### config.mk
export PLATFORM = ihp-sg13g2
export DESIGN_NAME = hangman_engine
export DESIGN_NICKNAME = d
export VERILOG_FILES = /design/src/rtl/hangman_engine.sv
export SDC_FILE = /design/constraint.sdc
export NUM_CORES = 1
export LEC_CHECK = 0
export BUFFER_PORTS_ARGS = -buffer_cell sg13g2_buf_2
export CAP_MARGIN = 0
export CORE_UTILIZATION = 50
export DETAILED_ROUTE_END_ITERATION = 10
export PLACE_DENSITY = 0.74
export SLEW_MARGIN = 25
export SYNTH_ARGS = -nofsm -noshare
export SYNTH_HDL_FRONTEND = slang
export SYNTH_SLANG_ARGS = --single-unit
### constraint.sdc
create_clock -name clk -period 3.6 [get_ports clk]
set_clock_uncertainty 0.15 [all_clocks]
set_input_delay 0.72 -clock clk [delete_from_list [all_inputs] [get_ports clk]]
set_output_delay 0.72 -clock clk [all_outputs]
set_load 0.01 [all_outputs]
### src/rtl/hangman_engine.sv
// Hangman game engine: latches an N-letter word on new_game and evaluates
// one guess per guess_strobe rising edge.
//   in : clk, resetn (async, active-high), new_game, word_flat,
//        guess, guess_strobe
//   out: display_flat, revealed, wrong_count, hit/miss/repeat_guess
//        pulses, game_status (0 PLAY, 1 LOSE, 2 WIN, 3 IDLE)
module hangman_engine #(
  parameter int          WORD_LEN  = 4,
  parameter int          LW        = 6,
  parameter int          MAX_WRONG = 4,
  parameter int          WCW       = 3,
  parameter logic [LW-1:0] DASH    = '0
) (
  input  logic                   clk,
  input  logic                   resetn,
  input  logic                   new_game,
  input  logic [WORD_LEN*LW-1:0] word_flat,
  input  logic [LW-1:0]          guess,
  input  logic                   guess_strobe,
  output logic [WORD_LEN*LW-1:0] display_flat,
  output logic [WORD_LEN-1:0]    revealed,
  output logic [WCW-1:0]         wrong_count,
  output logic                   hit,
  output logic                   miss,
  output logic                   repeat_guess,
  output logic [1:0]             game_status
);

  typedef enum logic [2:0] {
    S_IDLE, S_PLAY, S_EVAL, S_WIN, S_LOSE
  } state_t;

  state_t                  state_q, state_d;
  logic [WORD_LEN*LW-1:0]  word_q, word_d;
  logic [WORD_LEN-1:0]     rev_q, rev_d;
  logic [WCW-1:0]          wrong_q, wrong_d;
  logic [LW-1:0]           hist_q [MAX_WRONG];
  logic [LW-1:0]           hist_d [MAX_WRONG];
  logic [LW-1:0]           guess_q, guess_d;
  logic                    strobe_q;
  logic                    hit_q, hit_d;
  logic                    miss_q, miss_d;
  logic                    rep_q, rep_d;

  logic                    strobe_edge;
  logic [WORD_LEN-1:0]     match;
  logic [WORD_LEN-1:0]     fresh;
  logic [WORD_LEN-1:0]     stale;
  logic                    hist_rep;

  assign strobe_edge = guess_strobe & ~strobe_q;

  always_comb begin
    match    = '0;
    hist_rep = 1'b0;
    for (int i = 0; i < WORD_LEN; i++)
      match[i] = (word_q[i*LW +: LW] == guess_q);
    // only slots below wrong_count hold real misses
    for (int k = 0; k < MAX_WRONG; k++)
      if (WCW'(k) < wrong_q && hist_q[k] == guess_q)
        hist_rep = 1'b1;
    fresh = match & ~rev_q;
    stale = match & rev_q;
  end

  always_comb begin
    state_d = state_q;
    word_d  = word_q;
    rev_d   = rev_q;
    wrong_d = wrong_q;
    hist_d  = hist_q;
    guess_d = guess_q;
    hit_d   = 1'b0;
    miss_d  = 1'b0;
    rep_d   = 1'b0;
    if (new_game) begin
      word_d  = word_flat;
      rev_d   = '0;
      wrong_d = '0;
      for (int k = 0; k < MAX_WRONG; k++)
        hist_d[k] = '0;
      state_d = S_PLAY;
    end else begin
      unique case (state_q)
        S_PLAY: begin
          if (strobe_edge) begin
            guess_d = guess;
            state_d = S_EVAL;
          end
        end
        S_EVAL: begin
          state_d = S_PLAY;
          if (guess_q == DASH || hist_rep ||
              (|stale && ~|fresh)) begin
            rep_d = 1'b1;
          end else if (|fresh) begin
            rev_d = rev_q | match;
            hit_d = 1'b1;
            if (&rev_d)
              state_d = S_WIN;
          end else begin
            miss_d = 1'b1;
            for (int k = 0; k < MAX_WRONG; k++)
              if (WCW'(k) == wrong_q)
                hist_d[k] = guess_q;
            if (wrong_q < WCW'(MAX_WRONG))
              wrong_d = wrong_q + 1'b1;
            if (wrong_d == WCW'(MAX_WRONG))
              state_d = S_LOSE;
          end
        end
        default: ;
      endcase
    end
  end

  always_ff @(posedge clk or posedge resetn) begin
    if (resetn) begin
      state_q  <= S_IDLE;
      word_q   <= '0;
      rev_q    <= '0;
      wrong_q  <= '0;
      guess_q  <= '0;
      strobe_q <= 1'b0;
      hit_q    <= 1'b0;
      miss_q   <= 1'b0;
      rep_q    <= 1'b0;
      for (int k = 0; k < MAX_WRONG; k++)
        hist_q[k] <= '0;
    end else begin
      state_q  <= state_d;
      word_q   <= word_d;
      rev_q    <= rev_d;
      wrong_q  <= wrong_d;
      guess_q  <= guess_d;
      strobe_q <= guess_strobe;
      hit_q    <= hit_d;
      miss_q   <= miss_d;
      rep_q    <= rep_d;
      for (int k = 0; k < MAX_WRONG; k++)
        hist_q[k] <= hist_d[k];
    end
  end

  // a lost game uncovers the whole word on the display only
  always_comb begin
    display_flat = '0;
    for (int i = 0; i < WORD_LEN; i++)
      display_flat[i*LW +: LW] =
        (rev_q[i] || state_q == S_LOSE) ?
        word_q[i*LW +: LW] : DASH;
  end

  always_comb begin
    game_status = 2'd0;
    unique case (state_q)
      S_IDLE:  game_status = 2'd3;
      S_WIN:   game_status = 2'd2;
      S_LOSE:  game_status = 2'd1;
      default: game_status = 2'd0;
    endcase
  end

  assign revealed     = rev_q;
  assign wrong_count  = wrong_q;
  assign hit          = hit_q;
  assign miss         = miss_q;
  assign repeat_guess = rep_q;

endmodule

==> results of run 1 <==
==> worst max-delay path, stage by stage, from the launching register on <==
cell and delay [ps]:
dfrbpq_1 220, buf_1 230, xor2_1 210, nor3_1 80, a22oi_1 140, nand4_1 340, or4_1 440, mux2_1 190
==> cells in the mapped netlist <==
| cell type | number | area share |
|---|---|---|
| a21oi_1 | 4 | 0.0054 |
| a22oi_1 | 6 | 0.0097 |
| and2_1 | 1 | 0.0013 |
| and3_1 | 1 | 0.0019 |
| and4_1 | 2 | 0.0043 |
| buf_1 | 12 | 0.013 |
| buf_4 | 1 | 0.0022 |
| buf_8 | 6 | 0.021 |
| dfrbpq_1 | 68 | 0.49 |
| inv_1 | 7 | 0.0056 |
| mux2_1 | 55 | 0.15 |
| nand2_1 | 6 | 0.0065 |
| nand2b_1 | 11 | 0.015 |
| nand3_1 | 7 | 0.0094 |
| nand3b_1 | 2 | 0.0038 |
| nand4_1 | 4 | 0.0065 |
| nor2_1 | 16 | 0.017 |
| nor2b_1 | 57 | 0.077 |
| nor3_1 | 11 | 0.015 |
| nor3_2 | 1 | 0.0024 |
| nor4_1 | 8 | 0.013 |
| o21ai_1 | 10 | 0.013 |
| or2_1 | 1 | 0.0013 |
| or4_1 | 4 | 0.0086 |
| xnor2_1 | 6 | 0.013 |
| xor2_1 | 43 | 0.093 |
==> kinds of logic (layout without fill, tap and decap cells) <==
logic type             after synthesis  count (layout)  synth area share
buffers and inverters               26             133            0.0417
AO/OA/AOI/OAI                       20              20            0.0285
AND/OR/NAND/NOR                    132             132             0.182
flip-flops                          68              68             0.494
multiplexers                        55              55             0.148
XOR/XNOR                            49              49             0.105
==> where the power goes <==
part / total, W / internal (W) / switching, W
Sequential: 0.00111 / 0.00107 / 0.0000385
Combinational: 0.000266 / 0.000131 / 0.000135
Clock: 0.000565 / 0.000345 / 0.000220
Total: 0.00194 / 0.00155 / 0.000394
==> registers in the layout, indices dropped and copies added, names as in the netlist <==
signal / cells
hist_q: 24
word_q: 24
guess_q: 6
revealed: 4
state_q: 3
wrong_count: 3
hit: 1
miss: 1
repeat_guess: 1
strobe_q: 1
==> metrics by stage <==
stage	area (µm²)	hold WS (ps)	instances	total power, W
floorplan	6740	147	350	0.00134
CTS	7790	180	457	0.00195
global placement	7330	168	428	0.00138
global route	7790	201	457	0.00202
detailed placement	7330	170	428	0.00138
finish	7790	183	457	0.00194
==> final cells by class <==
| cell class | instances | share of cell area |
|---|---|---|
| Sequential cell | 68 | 0.428 |
| Clock buffer | 17 | 0.0503 |
| Clock inverter | 12 | 0.00839 |
| Multi-Input combinational cell | 256 | 0.402 |
| Inverter | 7 | 0.00489 |
| Timing Repair Buffer | 97 | 0.106 |
==> how the worst max path moves through the flow <==
stage / from / endpoint / slack [ps] / cells after the start
after CTS: state_q[0] / display_flat[1] / 1490 / 5
after detailed placement: guess_q[0] / hist_q[12] / 1520 / 7
final: guess_q[1] / hist_q[10] / 1480 / 7
after global routing: guess_q[5] / hist_q[17] / 1320 / 7
after floorplan: resetn / guess_q[0] / 1330 / 1
after global placement: guess_q[0] / hist_q[17] / 1540 / 7
==> layer usage <==
layer / track usage / vias to the layer above / part of all wire
Metal5: 0 / - / 0
Metal4: 0.00142 / 0 / 0.031
Metal3: 0.117 / 61 / 0.40
Metal2: 0.223 / 1304 / 0.57
Metal1: - / 1443 / -
==> cell usage in the layout (no fill, tap or decap) <==
cell / instances
buf_2: 69
dfrbpq_1: 68
nor2b_1: 57
mux2_1: 55
xor2_1: 43
buf_1: 28
inv_1: 19
nor2_1: 16
buf_8: 16
nor3_1: 11
nand2b_1: 11
o21ai_1: 10
nor4_1: 8
nand3_1: 7
nand2_1: 6
a22oi_1: 6
xnor2_1: 6
nand4_1: 4
a21oi_1: 4
or4_1: 4
and4_1: 2
nand3b_1: 2
nor3_2: 1
or2_1: 1
and3_1: 1
and2_1: 1
buf_4: 1
==> metrics.yaml, run 1 <==
syn_area_per_cell_um2: 19.3
synth_seq_cells: 68
gp_congestion: 0.478
grtUsageTotal: 0.0823
fin_nets: 481
ctsRootBufferMaster: "buf_4"
finalCritPeriodShare: 0.589
setup_ws_ps: 1480
cts_resized: 0
initial_core_util: 0.514
cap_violations: 0
cts_tree: "done"
dr_wl_metal4_um: 416
maxSlewViolCount: 0
p_per_area_nw_per_um2: 249
regToRegStartpoint: "guess_q[1]"
io_pins: 70
area_growth_pct: 15.5
numCtsBuffers: 17
synth.cell_area_um2: 6740
grt_start_max_net_pins: 17
synth_cell_types: 26
fillCellCount: 668
crit_path_start_kind: "flip-flop"
vias: 2808
ant_nets: 0
clockBufferDepth: 2
firstDrtPassIters: 4
wire_per_inst_um: 29.3
drc: 0
fanout_violations: 1
period_needed_ps: 2120
antenna_found_initial: 0
status: "complete, but fails checks"
viasPerCell: 6.14
max-vdd-ir-drop_uv: 2810
max_freq_mhz: 472
yosys_warnings: 1
min_path_cells: 2
routed_wl_um: 13400
multi_input_area_um2: 3130
htree_levels: 4
seq_area_um2: 3330
numPortBuffers: 69
worst_pin_slew_ps: 532
taps: 0
grt_pass1_wl_um: 20400
fin_util: 0.594
violations: "fanout limit"
required_ps: 3670
grt_overflow_total: 0
final_layout_size_suffix_gt1_frac: 0.190
clock_latency_ps: 340
drt_iter0_drc: 153
clk_pin_slew_ps: 30
postCtsSetupRepairBufs: 0
cts.sink_count: 68
die_area_um2: 22800
synth_nets: 384
slew_headroom: 0.788
route.metal3.wl_um: 5330
endpoint_kind: "flip-flop"
rows: 30
post-place-ws_ps: 1520
r2r_setup_slack_ps: 1480
total_leakage_power_nw: 387
yosysSeqAreaShare: 0.494
grt_setup_unrepaired: "no"
setup_tns_ps: 0
die_height_um: 151
grt_pass1_vias: 2924
n_antenna_cell: 0
min_to: "state_q[2]"
worstPathMaxFanout: 8
die_x_um: 151
arrival_ps: 2180
wl_metal2_um: 7640
place_hpwl_um: 10300
coreArea_um2: 13100
final_hold_viol_count: 0
reg2reg_depth: 7
postCtsHoldBufs: 0
finalSetupViolCount: 0
min_from: "state_q[2]"
rr_endpoint: "hist_q[10]"
path_class: "flip-flop to flip-flop"
hold_path_class: "flip-flop to flip-flop"
synth_cells: 350
(Power assumes the default switching activity.)
==> inputs of run 2 (changes only) <==
==> constraint.sdc (replaced) <==
create_clock -name clk -period 2.2 [get_ports clk]
set_clock_uncertainty 0.15 [all_clocks]
set_input_delay 0.44 -clock clk [delete_from_list [all_inputs] [get_ports clk]]
set_output_delay 0.44 -clock clk [all_outputs]
set_load 0.01 [all_outputs]
==> run 2 against run 1 <==
  * The flow still finishes with violations (fanout limit)
  * Die area is the same
  * Via count up 0.18%
  * Routed wire length about the same
  * Final cell count increased by 1.1%
  * Core utilization is 0.32 points higher
  * Sequential power rose by 64%
  * Fmax rose by 9.9%
  * Critical path type unchanged
  * Critical endpoint is now hist_q[9]
  * Largest power group unchanged
==> metrics.yaml, run 2 (same netlist as run 1, synthesis figures left out) <==
status: "complete, but fails checks"  # unchanged
violations: "fanout limit"  # unchanged
slowest_stage: "or4_1"  # unchanged
clockBufferDepth: 2  # unchanged
setup_ws_ps: 272  # was 1480 ps
die_x_um: 151  # unchanged
worst_pin_slew_ps: 526  # was 532 ps
max_freq_mhz: 519  # was 472 MHz
htree_levels: 4  # unchanged
fanout_violations: 1  # unchanged
endpoint_kind: "flip-flop"  # unchanged
finalCritPeriodShare: 0.876  # was 0.589
die_area_um2: 22800  # unchanged
die_height_um: 151  # unchanged
final_common_cell: "buf_2"  # unchanged
grt_pass1_vias: 3021  # was 2924
grt_setup_unrepaired: "no"  # unchanged
fin_nets: 486  # was 481
antenna_found_initial: 0  # unchanged
final_area_um2: 7830  # was 7790 µm²
critPathBufInv: 1  # unchanged
cts_tree: "done"  # unchanged
path_class: "flip-flop to flip-flop"  # unchanged
n_antenna_cell: 0  # unchanged
numPortBuffers: 69  # unchanged
numCtsBuffers: 17  # unchanged
dpl_cell_area_um2: 7370  # was 7330 µm²
grt_start_max_net_pins: 17  # unchanged
io_pins: 70  # unchanged
rows: 30  # unchanged
p_per_area_nw_per_um2: 407  # was 249 nW/µm²
crit_path_max_incr_delay_ps: 400  # was 440 ps
gp_congestion: 0.490  # was 0.478
grt_pass1_wl_um: 20900  # was 20400 µm
firstDrtPassIters: 4  # unchanged
finalPower_w: 0.00319  # was 0.00194 W
postCtsSetupRepairBufs: 0  # unchanged
maxSlewViolCount: 0  # unchanged
ant_nets: 0  # unchanged
place_hpwl_um: 10400  # was 10300 µm
taps: 0  # unchanged
grt_overflow_total: 0  # unchanged
post-place-ws_ps: 280  # was 1520 ps
vias: 2813  # was 2808
grtUsageTotal: 0.0830  # was 0.0823
routed_wl_um: 13400  # about the same
coreArea_um2: 13100  # unchanged
worstPathMaxFanout: 6  # was 8
wire_per_inst_um: 29.0  # was 29.3 µm
initial_core_util: 0.514  # unchanged
clk_pin_slew_ps: 30  # about the same
cap_violations: 0  # unchanged
top_regs: "hist_q (24), word_q (24), guess_q (6)"  # unchanged
final_hold_viol_count: 0  # unchanged
postCtsHoldBufs: 0  # unchanged
slew_headroom: 0.790  # was 0.788
drt_iter0_drc: 134  # was 153
max-vdd-ir-drop_uv: 5780  # was 2810 µV
path_cells: "buf_1, xor2_1, nor3_1, a22oi_1, nand3_1, or4_1, mux2_1"  # was buf_1, xor2_1, nor3_1, a22oi_1, nand4_1, or4_1, mux2_1
cts_resized: 0  # unchanged
area_growth_pct: 16.1  # was 15.5%
crit_path_start_kind: "flip-flop"  # unchanged
arrival_ps: 1990  # was 2180 ps
hold_path_class: "input port to flip-flop"  # was flip-flop to flip-flop
clock_latency_ps: 330  # was 340 ps
drc: 0  # unchanged
finalSetupViolCount: 0  # unchanged
viasPerCell: 6.09  # was 6.14
ctsRootBufferMaster: "buf_4"  # unchanged
period_needed_ps: 1930  # was 2120 ps
required_ps: 2260  # was 3670 ps
worst_path_dominant_cell_family: "simple AND/OR/NAND/NOR gates"  # unchanged
cts.sink_count: 68  # unchanged
final_layout_size_suffix_gt1_frac: 0.195  # was 0.190
total_leakage_power_nw: 380  # was 387 nW
setup_tns_ps: 0  # unchanged
layout_common_cells: "buf_2, dfrbpq_1, nor2b_1"  # unchanged
[run 2: cell types whose count changed in the layout (fill, tap and decap cells not counted), sizes merged]
| cell | before | now |
|---|---|---|
| buf | 114 | 119 |
[run 2: cell type report]
cell class                      count  area (µm²)
Multi-Input combinational cell    256        3130
Clock inverter                     12        65.3
Fill cell                         686        5290
Clock buffer                       17         392
Sequential cell                    68        3330
Inverter                            7        38.1
Timing Repair Buffer              102         871
[run 2: worst paths after layout]
kind                               from    endpoint  slack (ps)  cells after the start
max in group asynchronous        resetn  word_q[10]        1110                      4
setup / recovery             guess_q[5]   hist_q[9]         270                      7
hold / removal             guess_strobe    strobe_q          50                      1
hold reg to reg              word_q[11]  word_q[11]         190                      1
setup reg to reg             guess_q[5]   hist_q[9]         270                      7
min in group asynchronous        resetn   word_q[5]         320                      2
[run 2: stage by stage]
| step | std cells | hold WS, ps | util |
|---|---|---|---|
| after floorplan | 350 | 147 | - |
| final | 462 | 53.2 | 0.597 |
| after CTS | 462 | 34.8 | 0.597 |
| after detailed placement | 433 | 182 | 0.562 |
| after global placement | 433 | 168 | 0.562 |
| after global routing | 462 | 25.9 | 0.597 |
[run 2: where the power goes]
group / internal (W) / switching (W)
logic: 0.000217 / 0.000208
registers: 0.00175 / 0.0000711
clock network: 0.000564 / 0.000374
total: 0.00253 / 0.000653
[run 2: worst register-to-register path, stage delays in order (launching register included)]
cell	delay (ps)
dfrbpq_1	280
buf_1	220
xor2_1	160
nor3_1	50
a22oi_1	130
nand3_1	240
or4_1	400
mux2_1	180
[run 2: per-layer routing]
metal | vias up | track usage | routed length [µm]
Metal1 | 1458 | - | -
Metal2 | 1304 | 0.215 | 7390
Metal3 | 51 | 0.123 | 5550
Metal4 | 0 | 0.00447 | 459
Metal5 | - | 0 | 0
==> inputs of run 3 (changes only) <==
--- a/config.mk
+++ b/config.mk
@@ -5,11 +5,12 @@
 export SDC_FILE = /design/constraint.sdc
 export NUM_CORES = 1
 export LEC_CHECK = 0
+export ABC_AREA = 1
 export BUFFER_PORTS_ARGS = -buffer_cell sg13g2_buf_2
 export CAP_MARGIN = 0
 export CORE_UTILIZATION = 50
 export DETAILED_ROUTE_END_ITERATION = 10
-export PLACE_DENSITY = 0.74
+export PLACE_DENSITY = 0.73
 export SLEW_MARGIN = 25
 export SYNTH_ARGS = -nofsm -noshare
 export SYNTH_HDL_FRONTEND = slang
==> run 3 against run 2 <==
  * The run still ends with fanout limit unresolved
  * Final area rose by 3.7%
  * Worst setup slack worse by 24 ps
  * Register-to-register slack worse by 20 ps
  * Core utilization shrank 1.7 points
  * Final cell count is 30% higher
  * Critical path depth up 6
  * Combinational power rose by 16%
  * Total power increased by 2.7%
  * Critical path type unchanged
  * Critical endpoint is now hist_q[16]
==> metrics.yaml, run 3 <==
layout_common_cells: "nand2_1, buf_2, dfrbpq_1"  # was buf_2, dfrbpq_1, nor2b_1
ys.flop_type: "dfrbpq_1"  # unchanged
total_leakage_power_nw: 405  # was 380 nW
placed_cells: 572  # was 433
wire_per_inst_um: 24.1  # was 29.0 µm
final_common_cell: "nand2_1"  # was buf_2
grtUsageTotal: 0.0851  # was 0.0830
gp_congestion: 0.507  # was 0.490
maxSlewViolCount: 0  # unchanged
postCtsHoldBufs: 0  # unchanged
rows: 31  # was 30
synth_seq_cells: 68  # unchanged
worst_pin_slew_ps: 384  # was 526 ps
yosysSeqAreaShare: 0.464  # was 0.494
required_ps: 2270  # was 2260 ps
p_per_area_nw_per_um2: 403  # was 407 nW/µm²
yosys-top-cells-count: "nand2_1, dfrbpq_1, nand3_1, nor2_1, inv_1"  # was dfrbpq_1, nor2b_1, mux2_1, xor2_1, nor2_1
cts_tree: "done"  # unchanged
synth_cell_types: 28  # was 26
vias: 3418  # was 2813
fillCellCount: 806  # was 686
yosys_warnings: 1  # unchanged
numPortBuffers: 69  # unchanged
max-vdd-ir-drop_uv: 11200  # was 5780 µV
worstPathMaxFanout: 8  # was 6
violations: "fanout limit"  # unchanged
synth.cell_area_um2: 7170  # was 6740 µm²
finalSetupViolCount: 0  # unchanged
drt_iter0_drc: 181  # was 134
syn_area_per_cell_um2: 14.6  # was 19.3 µm²
grt_setup_unrepaired: "no"  # unchanged
clockBufferDepth: 2  # unchanged
slew_headroom: 0.847  # was 0.790
grt_start_max_net_pins: 17  # unchanged
die_area_um2: 24000  # was 22800 µm²
endpoint_kind: "flip-flop"  # unchanged
yosys.area.top_type: "dfrbpq_1"  # unchanged
area_growth_pct: 13.2  # was 16.1%
grt_overflow_total: 0  # unchanged
cts.sink_count: 68  # unchanged
cap_violations: 0  # unchanged
firstDrtPassIters: 4  # unchanged
final_hold_viol_count: 0  # unchanged
period_needed_ps: 1950  # was 1930 ps
postCtsSetupRepairBufs: 0  # unchanged
max_freq_mhz: 512  # was 519 MHz
ant_nets: 0  # unchanged
routed_wl_um: 14500  # was 13400 µm
arrival_ps: 2020  # was 1990 ps
taps: 0  # unchanged
crit_path_start_kind: "flip-flop"  # unchanged
numCtsBuffers: 17  # unchanged
fin_cells: 601  # was 462
synth_cells: 490  # was 350
top_regs: "hist_q (24), word_q (24), guess_q (6)"  # unchanged
die_x_um: 155  # was 151 µm
hold_path_class: "input port to flip-flop"  # unchanged
synth_top_area_frac: 0.464  # was 0.494
io_pins: 70  # unchanged
n_antenna_cell: 0  # unchanged
clk_pin_slew_ps: 30  # about the same
grt_pass1_wl_um: 22900  # was 20900 µm
clock_latency_ps: 340  # was 330 ps
synth.area.top_cells: "dfrbpq_1, nand2_1, nand3_1"  # was dfrbpq_1, mux2_1, xor2_1
synth_nets: 524  # was 384
viasPerCell: 5.69  # was 6.09
post-synth-top-count-cell: "nand2_1"  # was dfrbpq_1
initial_core_util: 0.512  # was 0.514
coreArea_um2: 14000  # was 13100 µm²
finalPower_w: 0.00327  # was 0.00319 W
die_height_um: 155  # was 151 µm
path_class: "flip-flop to flip-flop"  # unchanged
ctsRootBufferMaster: "buf_4"  # unchanged
place_hpwl_um: 11500  # was 10400 µm
status: "complete, but fails checks"  # unchanged
htree_levels: 4  # unchanged
fanout_violations: 1  # unchanged
finalCritPeriodShare: 0.887  # was 0.876
drc: 0  # unchanged
setup_tns_ps: 0  # unchanged
fin_nets: 625  # was 486
final_layout_size_suffix_gt1_frac: 0.188  # was 0.195
antenna_found_initial: 0  # unchanged
grt_pass1_vias: 3583  # was 3021
==> run 3: power breakdown <==
group	internal [W]	switching (W)
combinational	0.000201	0.000292
clock	0.000564	0.000360
sequential	0.00178	0.0000764
==> run 3: logic make-up after synthesis <==
group	after synthesis	synth area share
buffers and inverters	79	0.103
and+or+nand+nor	249	0.281
muxes	1	0.00253
DFF	68	0.464
AOI/OAI and AO/OA	53	0.0685
xor gates and xnor gates	40	0.0809
==> run 3: worst paths after layout <==
| path | to | cells past startpoint | startpoint | slack [ps] |
|---|---|---|---|---|
| max in group asynchronous | revealed[0] | 4 | resetn | 1140 |
| worst min register to register | hist_q[17] | 2 | hist_q[17] | 150 |
| worst max-delay path | hist_q[16] | 13 | guess_q[1] | 250 |
| worst max register to register | hist_q[16] | 13 | guess_q[1] | 250 |
| min in group asynchronous | hist_q[20] | 2 | resetn | 310 |
| worst min-delay path | strobe_q | 1 | guess_strobe | 40 |
==> run 3: routing by layer <==
metal / up-vias / routed length, µm / track usage
Metal1: 1814 / - / -
Metal4: 0 / 422 / 0.000381
Metal3: 63 / 6400 / 0.135
Metal5: - / 0 / 0
Metal2: 1541 / 7670 / 0.214
==> run 3: metrics by stage <==
| step | hold slack, ps | setup WS, ps | utilization | cell area [µm²] |
|---|---|---|---|---|
| after floorplan | 123 | 214 | - | 7170 |
| after global placement | 137 | 257 | 0.547 | 7660 |
| after detailed placement | 138 | 189 | 0.547 | 7660 |
| after CTS | 43.0 | 177 | 0.579 | 8120 |
| after global routing | 12.7 | 49.4 | 0.580 | 8120 |
| final | 44.6 | 249 | 0.580 | 8120 |
==> run 3: layout make-up <==
| class | instances | area (µm²) | share of cell area |
|---|---|---|---|
| Sequential cell | 68 | 3330 | 0.410 |
| Inverter | 54 | 296 | 0.0364 |
| Clock inverter | 12 | 65.3 | 0.00804 |
| Timing Repair Buffer | 107 | 931 | 0.115 |
| Clock buffer | 17 | 392 | 0.0483 |
| Multi-Input combinational cell | 343 | 3100 | 0.382 |
==> run 3: critical path: stages (launching register included) <==
cell,delay (ps)
dfrbpq_1,290
buf_1,200
xnor2_1,110
nand2_1,50
nor2_1,60
nand3_1,50
nand2_1,70
nor2_2,80
nand3_1,190
nor2_2,140
buf_8,120
buf_1,150
nand3_1,110
nand2_1,60
==> run 3: timing repair <==
item                                    in CTS  in global routing
resized for setup                            0                  2
endpoints found under the setup margin       0                  8
hold endpoints to repair                     0                  0
